==> src/rtl/fm_sb_ctrl_trig.sv <==
// fm_sb_ctrl_trig: spy-buffer control fan-out for the FM subsystem.
// Generates per-channel freeze, playback mode, memory-init and stretched
// reset signals, plus a trigger-armed freeze FSM with post-trigger delay
// and a saturating trigger counter.
// Optional build macro FM_SB_CTRL_AUTO_REARM_EN: FROZEN self-releases after
// FROZEN_HOLD cycles and returns to ARMED (arm still high) for periodic
// snapshots; without it FROZEN holds until arm falls or init occurs.
module fm_sb_ctrl_trig #(
  parameter int unsigned SB_N             = 128,
  parameter int unsigned PB_MODE_W        = 2,
  parameter int unsigned DELAY_W          = 16,
  parameter int unsigned RST_PULSE_CYCLES = 4,
  parameter int unsigned FROZEN_HOLD      = 1024
) (
  input  logic                      axi_clk,
  input  logic                      axi_reset,
  input  logic                      global_freeze_i,
  input  logic                      arm_i,
  input  logic                      trig_i,
  input  logic [DELAY_W-1:0]        post_trig_dly_i,
  input  logic [SB_N-1:0]           freeze_mask_i,
  input  logic [PB_MODE_W-1:0]      pb_mode_i,
  input  logic [SB_N-1:0]           playback_mask_i,
  input  logic                      init_spy_mem_i,
  input  logic [SB_N-1:0]           sb_reset_i,
  output logic [SB_N-1:0]           freeze_o,
  output logic [SB_N*PB_MODE_W-1:0] playback_mode_o,
  output logic                      init_spy_mem_o,
  output logic [SB_N-1:0]           sb_reset_o,
  output logic [1:0]                state_o,
  output logic [15:0]               trig_cnt_o
);

  localparam int unsigned RC_W = $clog2(RST_PULSE_CYCLES + 1);
  localparam logic [RC_W-1:0] RC_LOAD = RC_W'(RST_PULSE_CYCLES);

  if (SB_N < 1 || SB_N > 1024 || RST_PULSE_CYCLES < 1 || FROZEN_HOLD < 1) begin : g_param_check
    $error("fm_sb_ctrl_trig: parameter out of range");
  end

  typedef enum logic [1:0] {
    ST_IDLE   = 2'd0,
    ST_ARMED  = 2'd1,
    ST_DELAY  = 2'd2,
    ST_FROZEN = 2'd3
  } state_t;

  state_t               state_q, state_d;
  logic [DELAY_W-1:0]   dly_cnt_q, dly_cnt_d;
  logic [15:0]          trig_cnt_q, trig_cnt_d;
  logic                 arm_q, init_q;
  logic [SB_N-1:0]      sbr_q;
  logic [SB_N-1:0]      pend_q, pend_d;
  logic [RC_W-1:0]      rst_cnt_q, rst_cnt_d;
  logic [SB_N-1:0]      freeze_q;
  logic [SB_N*PB_MODE_W-1:0] pb_q;
  logic                 init_out_q;

  logic                 arm_rise, init_rise;
  logic [SB_N-1:0]      sbr_rise;

`ifdef FM_SB_CTRL_AUTO_REARM_EN
  localparam int unsigned HOLD_W = (FROZEN_HOLD > 1) ? $clog2(FROZEN_HOLD) : 1;
  localparam logic [HOLD_W-1:0] HOLD_LAST = HOLD_W'(FROZEN_HOLD - 1);
  logic [HOLD_W-1:0]    hold_cnt_q, hold_cnt_d;
`endif

  assign arm_rise  = arm_i & ~arm_q;
  assign init_rise = init_spy_mem_i & ~init_q;
  assign sbr_rise  = sb_reset_i & ~sbr_q;

  // Trigger FSM next state: init beats everything, then arm-low abort, then normal flow
  always_comb begin
    state_d    = state_q;
    dly_cnt_d  = dly_cnt_q;
    trig_cnt_d = trig_cnt_q;
`ifdef FM_SB_CTRL_AUTO_REARM_EN
    hold_cnt_d = '0;
`endif
    if (init_rise) begin
      state_d    = ST_IDLE;
      dly_cnt_d  = '0;
      trig_cnt_d = '0;
    end else if (state_q != ST_IDLE && !arm_i) begin
      state_d   = ST_IDLE;
      dly_cnt_d = '0;
    end else begin
      case (state_q)
        ST_IDLE: begin
          if (arm_rise) state_d = ST_ARMED;
        end
        ST_ARMED: begin
          if (trig_i) begin
            if (post_trig_dly_i == '0) begin
              state_d = ST_FROZEN;
            end else begin
              state_d   = ST_DELAY;
              dly_cnt_d = post_trig_dly_i;
            end
            if (trig_cnt_q != 16'hFFFF) trig_cnt_d = trig_cnt_q + 16'd1;
          end
        end
        ST_DELAY: begin
          if (dly_cnt_q == DELAY_W'(1)) begin
            state_d   = ST_FROZEN;
            dly_cnt_d = '0;
          end else begin
            dly_cnt_d = dly_cnt_q - DELAY_W'(1);
          end
        end
        ST_FROZEN: begin
`ifdef FM_SB_CTRL_AUTO_REARM_EN
          // arm_i is known high here; the low case already left via the abort branch
          if (hold_cnt_q == HOLD_LAST) begin
            state_d = ST_ARMED;
          end else begin
            hold_cnt_d = hold_cnt_q + HOLD_W'(1);
          end
`endif
        end
        default: state_d = ST_IDLE;
      endcase
    end
  end

  // Reset stretch: new edges join the pending mask and restart the full pulse
  always_comb begin
    pend_d    = pend_q;
    rst_cnt_d = rst_cnt_q;
    if (|sbr_rise) begin
      pend_d    = pend_q | sbr_rise;
      rst_cnt_d = RC_LOAD;
    end else if (rst_cnt_q != '0) begin
      rst_cnt_d = rst_cnt_q - RC_W'(1);
      if (rst_cnt_q == RC_W'(1)) pend_d = '0;
    end
  end

  // State, counters and edge-detect history
  always_ff @(posedge axi_clk or posedge axi_reset) begin
    if (axi_reset) begin
      state_q    <= ST_IDLE;
      dly_cnt_q  <= '0;
      trig_cnt_q <= '0;
      arm_q      <= 1'b0;
      init_q     <= 1'b0;
      sbr_q      <= '0;
      pend_q     <= '0;
      rst_cnt_q  <= '0;
`ifdef FM_SB_CTRL_AUTO_REARM_EN
      hold_cnt_q <= '0;
`endif
    end else begin
      state_q    <= state_d;
      dly_cnt_q  <= dly_cnt_d;
      trig_cnt_q <= trig_cnt_d;
      arm_q      <= arm_i;
      init_q     <= init_spy_mem_i;
      sbr_q      <= sb_reset_i;
      pend_q     <= pend_d;
      rst_cnt_q  <= rst_cnt_d;
`ifdef FM_SB_CTRL_AUTO_REARM_EN
      hold_cnt_q <= hold_cnt_d;
`endif
    end
  end

  // Registered per-channel freeze, playback mode and init pulse
  always_ff @(posedge axi_clk or posedge axi_reset) begin
    if (axi_reset) begin
      freeze_q   <= '0;
      pb_q       <= '0;
      init_out_q <= 1'b0;
    end else begin
      freeze_q   <= {SB_N{global_freeze_i | (state_q == ST_FROZEN)}} & ~freeze_mask_i;
      init_out_q <= init_rise;
      for (int unsigned i = 0; i < SB_N; i++) begin
        pb_q[i*PB_MODE_W +: PB_MODE_W] <= playback_mask_i[i] ? '0 : pb_mode_i;
      end
    end
  end

  assign freeze_o        = freeze_q;
  assign playback_mode_o = pb_q;
  assign init_spy_mem_o  = init_out_q;
  assign sb_reset_o      = (rst_cnt_q != '0) ? pend_q : '0;
  assign state_o         = state_q;
  assign trig_cnt_o      = trig_cnt_q;

endmodule
==> config.mk <==
export PLATFORM = asap7
export DESIGN_NAME = fm_sb_ctrl_trig
export DESIGN_NICKNAME = d
export VERILOG_FILES = /design/src/rtl/fm_sb_ctrl_trig.sv
export SDC_FILE = /design/constraint.sdc
export NUM_CORES = 1
export LEC_CHECK = 0
export ABC_AREA = 1
export BUFFER_PORTS_ARGS = -buffer_cell BUFx2_ASAP7_75t_R
export CAP_MARGIN = 20
export CORE_AREA = 1 1 30.9 31.1
export CORNER = TC
export CTS_BUF_LIST = BUFx2_ASAP7_75t_R BUFx4_ASAP7_75t_R BUFx8_ASAP7_75t_R
export DETAILED_ROUTE_END_ITERATION = 7
export DIE_AREA = 0 0 31.9 32.1
export PLACE_DENSITY = 0.78
export SYNTH_ARGS = -nofsm -noshare
export SYNTH_HDL_FRONTEND = slang
export SYNTH_SLANG_ARGS = --single-unit
==> constraint.sdc <==
# times in ps, capacitances in fF
create_clock -name axi_clk -period 4490 [get_ports axi_clk]
set_clock_uncertainty 5 [all_clocks]
set_input_delay 449 -clock axi_clk [delete_from_list [all_inputs] [get_ports axi_clk]]
set_output_delay 449 -clock axi_clk [all_outputs]
set_load 5 [all_outputs]
# Yosys cells after proc, flatten, opt, wreduce, memory -nomap -nowiden
# Cells that the tools add are included.
# totals
ff_bits,680
output_inout_bits,531
word_cells,205
# classes
n_addsub,3
n_eq_ne,11
n_mux,152
bitwise_logic,10
n_reduce_logical,18
# ops
cell,n
$mux 128,4
$mux 2,133
$and 128x128->128,2
$not 128->128,2
$mux 16,10
$or 128x128->128,1
$reduce_or 128->1,1
$pmux 16 s2,1
$add 16x1->16 const B,1
$eq 16x1->1 const B,1
$logic_not 16->1,1
$ne 16x16->1 const B,1
$ne 4x4->1 const B,4
$sub 16x1->16 const B,1
$reduce_bool 2->1,6
$reduce_and 4->1,2
$mux 3,2
$pmux 2 s3,1
$reduce_bool 5->1,1
$eq 2x2->1 const B,2
$reduce_bool 4->1,1
$eq 3x1->1 const B,1
$reduce_and 3->1,1
$reduce_bool 3->1,1
other kinds (11),13

# Longest topological paths before layout
# Gate-level depths: netlist of the first run.
# logic_depth
ltp_word,6
depth_mapped,11
ltp_nobuf,9

# Least setup slack after synthesis of the first run
# Ideal clock, no wire load.
# synth_timing
path_type,input to register
from,input sb_reset_i[66]
to,register pend_q[10]
setup_time_ps,26.4
arrival_time_ps,653.8
t_required_ps,4458.6
path_slack_ps,3804.8
cell_stages,11
path_buffers,2
cell_sequence,AND2x2 > NOR2x1 > NAND2x1 > NOR2x1 > NAND2x1 > NOR2x1 > NAND2x1 > NOR2x1 > BUFx2 > BUFx2 > OAI21x1
# synth_via
elab_chain_cells,4
word_cells_on_any_way,6
# synth_rtl
element,line_no,rtl
from (decl),25,"input logic [SB_N-1:0] sb_reset_i,"
$and 128x128->128 (*),70,assign sbr_rise = sb_reset_i & ~sbr_q;
$reduce_or 128->1 (*),130,if (|sbr_rise) begin
$reduce_bool 2->1 (no line),-,
$reduce_and 2->1 (no line),-,
to (signal assigned),160,pend_q <= pend_d;
to (decl),53,"logic [SB_N-1:0] pend_q, pend_d;"
# Every way passes the cells marked *; elsewhere a longest branch is shown, timed or not.
# A chain may end at the register's enable or synchronous reset.

# Final worst setup path of the first run
# layout_timing
from,register rst_cnt_q[0]
to,output sb_reset_o[124]
# layout_via
elab_chain_cells,2
# layout_rtl
element,line_no,rtl
from (decl),54,"logic [RC_W-1:0] rst_cnt_q, rst_cnt_d;"
from (signal assigned),161,rst_cnt_q <= rst_cnt_d;
$reduce_bool 3->1,186,assign sb_reset_o = (rst_cnt_q != '0) ? pend_q : '0;
$mux 128,186,
to (decl),29,"output logic [SB_N-1:0] sb_reset_o,"
# Every way passes these cells.

==> impl_metrics.toml, run 1 <==
[placement]
placed_cells_incl_taps = 4523
dp.final_hpwl_mm = 8.77
weighted_congestion_reported_at_the_end_of_routability_driven_placement = 0.649
postPlaceCellArea_um2 = 520
pre_cts_setup_slack_ps = 3649
port_buffers = 938

[logic_synthesis]
yosys.area.top_type_share = 0.616
ys.warnings.count = 1
postSynthAreaPerCell_um2 = 0.155
register_area_share_after_synthesis = 0.616
synth_top_cells_by_count = "DFFASRHQNx1_ASAP7_75t_R (680), NOR2x1_ASAP7_75t_R (594), INVx1_ASAP7_75t_R (558)"
ys_seq_elements = 680
postSynthCellCount = 2704
dominantRegCellSynth = "DFFASRHQNx1_ASAP7_75t_R"
postSynth.asyncResetShare = 1.00
synth.top_cells.by_area = "DFFASRHQNx1_ASAP7_75t_R (62%), NOR2x1_ASAP7_75t_R (12%), NAND2x1_ASAP7_75t_R (5.9%), INVx1_ASAP7_75t_R (5.8%), OAI21x1_ASAP7_75t_R (4.9%)"
synthesis.area_um2 = 418
yosysTopAreaCell = "DFFASRHQNx1_ASAP7_75t_R"
yosysMostFrequentCell = "DFFASRHQNx1_ASAP7_75t_R"
yosysUniqueCellTypes = 31

[clocking]
path_clk_slew_ps = 14
clk-insertion-delay-late_ps = 94
post_cts_setup_inserts = 0
post_cts_resize_count = 0
htree_num_levels = 3
clock_root_buffer = "BUFx8_ASAP7_75t_R"
cts_max_path_buffers = 3
cts_tree = "done"
clock_sinks = 680
tritoncts.num_buffers = 82
cts-hold-fix-buffers = 0

[route]
m3_wirelength_mm = 4.68
avgRoutedWirePerCell_um = 2.38
route.antenna.remaining_nets = 0
vias_per_cell = 6.18
detail_route.iter0.violations = 606
via_count = 28800
wl_mm = 11.1
routed-wl-m4_mm = 2.40
drt_pre_antenna_iters = 5
drt_drc_violations_left = 0
m2Wirelength_mm = 2.91

[worst_setup_path]
worst-endpoint-arrival_ps = 401
worst_setup_slack_for_register_to_register_paths_ps = 4002
rr_endpoint = "freeze_o[43]$_DFF_PP0_"
cp.required_ps = 4036
cp_max_fo = 94
worst_r2r_startpoint = "state_o[1]$_DFFE_PP0P_"
critPathCaptureType = "output pin"
critPathKind = "flop to output pin"
worst_r2r_path_depth = 5
timing.critical_path.from_type = "flop"

[sta]
tightestPinTransition_ps = 354
period_minus_slack_ps = 855
final.setup.worst_slack_ps = 3635
finalHoldWorstSlack_ps = 54.1
setup-tns-final_ps = 0
setup_viol = 0
rsz_0062_raised_after_global_routing = "false"
post-route-period-util = 0.190
timing_hold_violations_final = 0
slew_violations = 49
worst_slew_margin_rel = -0.107
clock.fmax_ghz = 1.17

[flow_run]
max_cap_violations = 0

[global_routing]
grt_start_max_net_pins = 117
grt_pass1_wl_mm = 16.2
overflow = 0
grt_usage = 0.130
grt_pass1_vias = 27300

[cells_and_area]
fin_nets = 4738
fill_cells = 4393
antenna-diode-count = 0
flow.area_growth_from_synthesis_pct = 29.2
layout.cells.non_filler = 4665
fin_area_um2 = 541
postLayoutCoreUtil = 0.604
layout-drive-gt1-share = 0.298

[min_path]
timing.hold.worst_path_depth = 1
timing.hold.worst_endpoint = "rst_cnt_q[2]$_DFFE_PP0P_"
timing.hold.worst.class = "flop to flop"
hold_path_startpoint = "rst_cnt_q[2]$_DFFE_PP0P_"

[power]
irDropWorstVdd_mv = 0.345
leakage_nw = 359
finalPower_mw = 0.376
power.density_nw_per_um2 = 695

[floorplanning]
die_width_um = 31.9
coreArea_um2 = 895
die-area_um2 = 1020
ios = 939
floorplan.die.height_um = 32.1
initial_core_util = 0.468
rows = 111

[run_status]
failed_checks = "max-slew violations"
outcome = "finished, violations left"
-- critical path: stages (launching register included) --
cell and delay, ps:
DFFASRHQNx1_ASAP7_75t_R 71, AND3x1_ASAP7_75t_R 37, BUFx6f_ASAP7_75t_R 75, NOR2x1_ASAP7_75t_R 41
BUFx2_ASAP7_75t_R 39
-- placed cells by master (no fill, tap or decap) --
master / instances
INVx3_ASAP7_75t_R: 6
AO21x1_ASAP7_75t_R: 23
INVx2_ASAP7_75t_R: 11
XOR2x2_ASAP7_75t_R: 10
OAI22x1_ASAP7_75t_R: 2
INVx4_ASAP7_75t_R: 8
NOR2x1_ASAP7_75t_R: 594
BUFx16f_ASAP7_75t_R: 2
NAND2x2_ASAP7_75t_R: 6
AND4x1_ASAP7_75t_R: 4
BUFx24_ASAP7_75t_R: 1
NAND2x1_ASAP7_75t_R: 284
AND2x2_ASAP7_75t_R: 170
AND3x1_ASAP7_75t_R: 13
DFFASRHQNx1_ASAP7_75t_R: 680
OR2x2_ASAP7_75t_R: 1
NAND3x1_ASAP7_75t_R: 5
BUFx8_ASAP7_75t_R: 98
AO22x1_ASAP7_75t_R: 1
BUFx6f_ASAP7_75t_R: 9
BUFx3_ASAP7_75t_R: 7
AOI21x1_ASAP7_75t_R: 39
NOR2x2_ASAP7_75t_R: 3
TIEHIx1_ASAP7_75t_R: 680
OA21x2_ASAP7_75t_R: 6
AO221x1_ASAP7_75t_R: 1
OAI21x1_ASAP7_75t_R: 177
OR3x1_ASAP7_75t_R: 8
INVx1_ASAP7_75t_R: 555
AND2x4_ASAP7_75t_R: 1
BUFx2_ASAP7_75t_R: 967
NOR3x1_ASAP7_75t_R: 1
AOI22x1_ASAP7_75t_R: 12
AOI211x1_ASAP7_75t_R: 2
-- how the worst max path moves through the flow --
| stage | startpoint | to |
|---|---|---|
| floorplan | axi_reset | arm_q$_DFF_PP0_ |
| global placement | sb_reset_i[51] | rst_cnt_q[0]$_DFFE_PP0P_ |
| detailed placement | sb_reset_i[51] | rst_cnt_q[0]$_DFFE_PP0P_ |
| CTS | rst_cnt_q[0]$_DFFE_PP0P_ | sb_reset_o[124] |
| global route | rst_cnt_q[0]$_DFFE_PP0P_ | sb_reset_o[124] |
| finish | rst_cnt_q[0]$_DFFE_PP0P_ | sb_reset_o[124] |
-- state kept, by name, summed over array words and instances, names as in the netlist --
signal / flops
rst_cnt_q: 3
dly_cnt_q: 16
pend_q: 128
sbr_q: 128
state_o: 2
playback_mode_o: 256
init_q: 1
arm_q: 1
freeze_o: 128
init_spy_mem_o: 1
trig_cnt_o: 16
-- power breakdown --
part	total [mW]	switching (mW)	internal [mW]
Sequential	0.152	0.00544	0.147
Clock	0.144	0.0635	0.0808
Combinational	0.0792	0.0524	0.0266
Total	0.376	0.121	0.254
-- final cells by class --
class / instances / area [um^2] / area share
multi-input cells: 1363 / 129 / 0.238
flip-flops and latches: 680 / 258 / 0.477
well taps: 278 / 8.11 / 0.0150
clock inverters: 14 / 0.991 / 0.00183
repair buffers: 957 / 71.4 / 0.132
tie cells: 680 / 29.7 / 0.0550
inverters: 566 / 25.1 / 0.0463
clock buffers: 127 / 19.3 / 0.0356
-- layer usage --
metal	part of all wire	track usage
M2	0.26	0.249
M3	0.42	0.227
M4	0.22	0.105
M5	0.10	0.0720
M6	0.00045	0
M7	0.00045	0
-- cells by family (layout without fill, tap and decap cells) --
group                  count (synthesis)  in the layout  share of synthesized area
XOR/XNOR                              10             10                    0.00383
buffers and inverters                660           1664                     0.0768
other                                  1            680                   0.000105
flip-flops                           680            680                      0.616
AND/OR/NAND/NOR                     1090           1090                      0.230
AO/OA/AOI/OAI                        263            263                     0.0729
Power figures use the tool's default switching activity.
==> inputs of run 2 (changes only) <==
--- a/config.mk
+++ b/config.mk
@@ -8,12 +8,12 @@
 export ABC_AREA = 1
 export BUFFER_PORTS_ARGS = -buffer_cell BUFx2_ASAP7_75t_R
 export CAP_MARGIN = 20
-export CORE_AREA = 1 1 30.9 31.1
+export CORE_AREA = 1 1 31.3 31.5
 export CORNER = TC
 export CTS_BUF_LIST = BUFx2_ASAP7_75t_R BUFx4_ASAP7_75t_R BUFx8_ASAP7_75t_R
 export DETAILED_ROUTE_END_ITERATION = 7
-export DIE_AREA = 0 0 31.9 32.1
-export PLACE_DENSITY = 0.78
+export DIE_AREA = 0 0 32.3 32.5
+export PLACE_DENSITY = 0.79
 export SYNTH_ARGS = -nofsm -noshare
 export SYNTH_HDL_FRONTEND = slang
 export SYNTH_SLANG_ARGS = --single-unit
==> constraint.sdc (replaced) <==
# times in ps, capacitances in fF
create_clock -name axi_clk -period 780 [get_ports axi_clk]
set_clock_uncertainty 5 [all_clocks]
set_input_delay 78 -clock axi_clk [delete_from_list [all_inputs] [get_ports axi_clk]]
set_output_delay 78 -clock axi_clk [all_outputs]
set_load 5 [all_outputs]
==> run 2 against run 1 <==
  * The flow still finishes with violations (max-slew violations)
  * Critical path depth stayed put
  * Routed wire length is 15% higher
  * Sequential power increased to 5.8 times the previous value
  * Power grew to 6.0 times the previous value
  * Critical path type unchanged
==> impl_metrics.toml, run 2 (synthesis results as in run 1) <==
[sta]
rsz_0062_raised_after_global_routing = "false"
timing_hold_violations_final = 0
worst_slew_margin_rel = -0.368
slew_violations = 99
clock.fmax_ghz = 1.91
tightestPinTransition_ps = 438
setup-tns-final_ps = 0
final.setup.worst_slack_ps = 256
period_minus_slack_ps = 524
setup_viol = 0
post-route-period-util = 0.671
finalHoldWorstSlack_ps = 6.76

[route]
drt_drc_violations_left = 0
route.antenna.remaining_nets = 0
vias_per_cell = 6.23
via_count = 33700
wl_mm = 12.8
detail_route.iter0.violations = 868
avgRoutedWirePerCell_um = 2.36
drt_pre_antenna_iters = 4

[floorplanning]
floorplan.die.height_um = 32.5
coreArea_um2 = 914
die_width_um = 32.3
ios = 939
die-area_um2 = 1050
initial_core_util = 0.458
rows = 112

[worst_setup_path]
worst-path-buf-inv = 2
critical_path.top_delay_family = "simple AND/OR/NAND/NOR gates"
worst-endpoint-arrival_ps = 441
cp_max_fo = 90
timing.critical_path.slowest_stage_cell = "DFFASRHQNx1_ASAP7_75t_R"
cp.required_ps = 697
timing.critical_path.from_type = "flop"
cpPeakStageDelay_ps = 72
worstPathCellList = "AND3x1 > BUFx6f > NOR2x1 > BUFx2"
critPathCaptureType = "output pin"
critPathKind = "flop to output pin"

[min_path]
timing.hold.worst.class = "input pin to flop"

[global_routing]
grt_usage = 0.144
grt_pass1_wl_mm = 18.8
grt_pass1_vias = 32100
grt_start_max_net_pins = 143
overflow = 0

[power]
irDropWorstVdd_mv = 1.46
finalPower_mw = 2.26
power.density_nw_per_um2 = 3800
leakage_nw = 409

[cells_and_area]
flip_flop_count_of_the_largest_register_all_copies_and_words_added = 256
flow.area_growth_from_synthesis_pct = 42.2
layout-drive-gt1-share = 0.399
mostFrequentLayoutCell = "BUFx2_ASAP7_75t_R"
antenna-diode-count = 0
most_frequent_cells_in_the_layout = "BUFx2_ASAP7_75t_R (1698), DFFASRHQNx1_ASAP7_75t_R (680), TIEHIx1_ASAP7_75t_R (680)"
fin_nets = 5469
postLayoutCoreUtil = 0.651
fill_cells = 3720

[clocking]
clock_root_buffer = "BUFx8_ASAP7_75t_R"
clock_sinks = 680
path_clk_slew_ps = 16
clk-insertion-delay-late_ps = 96
cts_max_path_buffers = 3
tritoncts.num_buffers = 80
post_cts_resize_count = 0
htree_num_levels = 3
cts_tree = "done"

[run_status]
failed_checks = "max-slew violations"
outcome = "finished, violations left"

[flow_run]
max_cap_violations = 0

[placement]
weighted_congestion_reported_at_the_end_of_routability_driven_placement = 0.650
dp.final_hpwl_mm = 8.80
port_buffers = 938
pre_cts_setup_slack_ps = 322
## run 2: tightest hold or removal path, cell delays in order
cell and delay, ps:
BUFx2_ASAP7_75t_R 15, BUFx2_ASAP7_75t_R 19, NOR2x1_ASAP7_75t_R 10
## run 2: cell type report
class | count | area, um^2 | area share
Inverter | 566 | 25.2 | 0.0423
Clock inverter | 17 | 1.12 | 0.00189
Multi-Input combinational cell | 1363 | 129 | 0.216
Tap cell | 281 | 8.19 | 0.0138
Timing Repair Buffer | 1690 | 125 | 0.210
Clock buffer | 127 | 19.6 | 0.0329
Tie cell | 680 | 29.7 | 0.0500
Sequential cell | 680 | 258 | 0.433
## run 2: report_power, final
| part | internal (mW) | switching, mW | total [mW] |
|---|---|---|---|
| clock | 0.475 | 0.378 | 0.853 |
| combinational | 0.198 | 0.331 | 0.529 |
| sequential | 0.844 | 0.0326 | 0.877 |
| total | 1.52 | 0.741 | 2.26 |
## run 2: routing by layer
layer	up-vias	global-route usage	share of wire	wire length [um]
M7	-	0.00178	0.0015	19
M6	4	0.0000592	0.00063	8
M5	18	0.0703	0.080	1020
M4	795	0.0892	0.19	2490
M3	3444	0.278	0.46	5880
M2	17500	0.281	0.26	3350
M1	11900	-	-	-
## run 2: repair_timing
| item | CTS | global route |
|---|---|---|
| setup buffers | 0 | 0 |
| setup endpoints to repair | 0 | 0 |
| hold endpoints to repair | 538 | 0 |
| hold buffers | 734 | 0 |
## run 2: path summary, 6_finish.rpt
| kind | start | to | slack, ps | depth (start not counted) |
|---|---|---|---|---|
| hold / removal | playback_mask_i[86] | playback_mode_o[173]$_DFF_PP0_ | 7 | 3 |
| setup / recovery | rst_cnt_q[0]$_DFFE_PP0P_ | sb_reset_o[124] | 256 | 4 |
| max in group asynchronous | axi_reset | playback_mode_o[16]$_DFF_PP0_ | 502 | 5 |
| hold reg to reg | rst_cnt_q[2]$_DFFE_PP0P_ | rst_cnt_q[2]$_DFFE_PP0P_ | 55 | 1 |
| setup reg to reg | state_o[1]$_DFFE_PP0P_ | freeze_o[18]$_DFF_PP0_ | 316 | 5 |
| min in group asynchronous | axi_reset | sbr_q[40]$_DFF_PP0_ | 11 | 3 |
## run 2: stage by stage
stage,std cells,cell area (um^2)
after floorplan,3383,448
after global placement,4524,520
after detailed placement,4524,520
after CTS,5402,594
after global routing,5404,595
final,5404,595
==> inputs of run 3 (changes only) <==
--- a/config.mk
+++ b/config.mk
@@ -8,12 +8,12 @@
 export ABC_AREA = 1
 export BUFFER_PORTS_ARGS = -buffer_cell BUFx2_ASAP7_75t_R
 export CAP_MARGIN = 20
-export CORE_AREA = 1 1 31.3 31.5
+export CORE_AREA = 1 1 30.9 31.1
 export CORNER = TC
 export CTS_BUF_LIST = BUFx2_ASAP7_75t_R BUFx4_ASAP7_75t_R BUFx8_ASAP7_75t_R
 export DETAILED_ROUTE_END_ITERATION = 7
-export DIE_AREA = 0 0 32.3 32.5
-export PLACE_DENSITY = 0.79
+export DIE_AREA = 0 0 31.9 32.1
+export PLACE_DENSITY = 0.78
 export SYNTH_ARGS = -nofsm -noshare
 export SYNTH_HDL_FRONTEND = slang
 export SYNTH_SLANG_ARGS = --single-unit
==> constraint.sdc (replaced) <==
# times in ps, capacitances in fF
create_clock -name axi_clk -period 520 [get_ports axi_clk]
set_clock_uncertainty 5 [all_clocks]
set_input_delay 52 -clock axi_clk [delete_from_list [all_inputs] [get_ports axi_clk]]
set_output_delay 52 -clock axi_clk [all_outputs]
set_load 5 [all_outputs]
==> run 3 against run 2 <==
  * The flow now finishes without violations
  * Power up 56%
  * First-iteration DRC count down 1.4%
  * Flip-flop and latch count unchanged
  * Cell area up 7.5%
  * Non-clock buffer count up 622
  * Core utilization up 6.4 points
  * Cell count up 11%
  * Setup slack worse by 210 ps
  * Largest cell class unchanged
  * Highest routed layer unchanged
==> impl_metrics.toml, run 3 (synthesis results as in run 1) <==
[floorplanning]
initial_core_util = 0.468
floorplan.die.height_um = 32.1
rows = 111
ios = 939
coreArea_um2 = 895
die-area_um2 = 1020
die_width_um = 31.9

[worst_setup_path]
timing.critical_path.slowest_stage_cell = "DFFASRHQNx1_ASAP7_75t_R"
worst-path-buf-inv = 2
critical_path.top_delay_family = "simple AND/OR/NAND/NOR gates"
critPathCaptureType = "output pin"
timing.critical_path.from_type = "flop"
cp.depth = 4
worst-endpoint-arrival_ps = 413
cp.required_ps = 463
cpPeakStageDelay_ps = 73
worst_r2r_startpoint = "state_o[1]$_DFFE_PP0P_"
critPathKind = "flop to output pin"
worst_setup_slack_for_register_to_register_paths_ps = 123
worstPathCellList = "AND3x1 > BUFx10 > NOR2x1 > BUFx2"
cp_max_fo = 85
worst_r2r_path_depth = 5
cp-startpoint = "rst_cnt_q[0]$_DFFE_PP0P_"
rr_endpoint = "freeze_o[46]$_DFF_PP0_"
timing.critical_path.to = "sb_reset_o[100]"

[clocking]
clk-insertion-delay-late_ps = 96
clock_sinks = 680
tritoncts.num_buffers = 81
cts_max_path_buffers = 3
cts-hold-fix-buffers = 935
clock_root_buffer = "BUFx8_ASAP7_75t_R"
cts_tree = "done"
htree_num_levels = 3
path_clk_slew_ps = 19
post_cts_setup_inserts = 0
post_cts_resize_count = 0

[route]
routed-wl-m4_mm = 3.18
detail_route.iter0.violations = 856
drt_drc_violations_left = 0
avgRoutedWirePerCell_um = 2.61
wl_mm = 15.7
via_count = 39300
vias_per_cell = 6.54
drt_pre_antenna_iters = 4
m2Wirelength_mm = 3.67
m3_wirelength_mm = 7.60
route.antenna.remaining_nets = 0

[cells_and_area]
fin_nets = 6092
flow.area_growth_from_synthesis_pct = 52.8
layout.cells.non_filler = 6016
fill_cells = 3089
antenna-diode-count = 0
layout-drive-gt1-share = 0.463
postLayoutCoreUtil = 0.715
most_frequent_cells_in_the_layout = "BUFx2_ASAP7_75t_R (2310), DFFASRHQNx1_ASAP7_75t_R (680), TIEHIx1_ASAP7_75t_R (680)"
mostFrequentLayoutCell = "BUFx2_ASAP7_75t_R"
multi_input_comb_area_um2 = 129
fin_area_um2 = 640
flip_flop_count_of_the_largest_register_all_copies_and_words_added = 256
register_area_um2 = 258

[global_routing]
grt_pass1_wl_mm = 19.9
grt_usage = 0.159
overflow = 0
grt_start_max_net_pins = 166
grt_pass1_vias = 33600

[sta]
clock.fmax_ghz = 2.13
period_minus_slack_ps = 470
tightestPinTransition_ps = 304
worst_slew_margin_rel = 0.0495
slew_violations = 0
post-route-period-util = 0.904
setup_viol = 0
timing_hold_violations_final = 0
setup-tns-final_ps = 0
rsz_0062_raised_after_global_routing = "false"

[power]
power.density_nw_per_um2 = 5500
irDropWorstVdd_mv = 2.77
leakage_nw = 455
finalPower_mw = 3.52

[min_path]
timing.hold.worst.class = "input pin to flop"
timing.hold.worst_path_depth = 5

[placement]
placed_cells_incl_taps = 4533
postPlaceCellArea_um2 = 521
dp.final_hpwl_mm = 8.94
weighted_congestion_reported_at_the_end_of_routability_driven_placement = 0.658
port_buffers = 938

[flow_run]
max_cap_violations = 0

[run_status]
outcome = "complete, no violations"
-- run 3: layer usage --
metal  global-route usage  part of all wire
M7                0.00179            0.0010
M6               0.000122            0.0011
M5                 0.0701             0.078
M4                  0.108              0.20
M3                  0.316              0.48
M2                  0.295              0.23
-- run 3: final cells by class --
type,instances,share of cell area
clock buffers,127,0.0306
multi-input cells,1363,0.201
clock inverters,10,0.00103
tie cells,680,0.0465
repair buffers,2312,0.266
well taps,278,0.0127
inverters,566,0.0397
flip-flops and latches,680,0.403
-- run 3: per-stage QoR --
| step | worst slack [ps] | hold WS (ps) |
|---|---|---|
| 4_1_cts | 85.8 | -43.1 |
| 5_1_grt | 52.6 | -1.26 |
| 3_5_place_dp | 136 | 53.5 |
| 3_3_place_gp | 140 | 53.4 |
| 6_report | 49.9 | 6.66 |
| 2_1_floorplan | 91.5 | 36.6 |
-- run 3: worst min path at each step --
stage	from	end	slack [ps]
after floorplan	arm_i	arm_q$_DFF_PP0_	37
after global placement	sb_reset_i[67]	sbr_q[67]$_DFF_PP0_	53
after detailed placement	sb_reset_i[12]	sbr_q[12]$_DFF_PP0_	53
after CTS	playback_mask_i[61]	playback_mode_o[123]$_DFF_PP0_	-43
after global routing	sb_reset_i[72]	sbr_q[72]$_DFF_PP0_	-1
final	freeze_mask_i[75]	freeze_o[75]$_DFF_PP0_	7
-- run 3: power by group --
group	internal, mW	leakage (nW)	switching [mW]
Clock	0.709	26.5	0.582
Combinational	0.364	310	0.545
Sequential	1.27	118	0.0535
-- run 3: worst register-to-register path: stages (launching register included) --
cell and delay (ps):
DFFASRHQNx1_ASAP7_75t_R 78, INVx1_ASAP7_75t_R 39, AOI21x1_ASAP7_75t_R 73, BUFx3_ASAP7_75t_R 99
NOR2x1_ASAP7_75t_R 65, BUFx2_ASAP7_75t_R 29
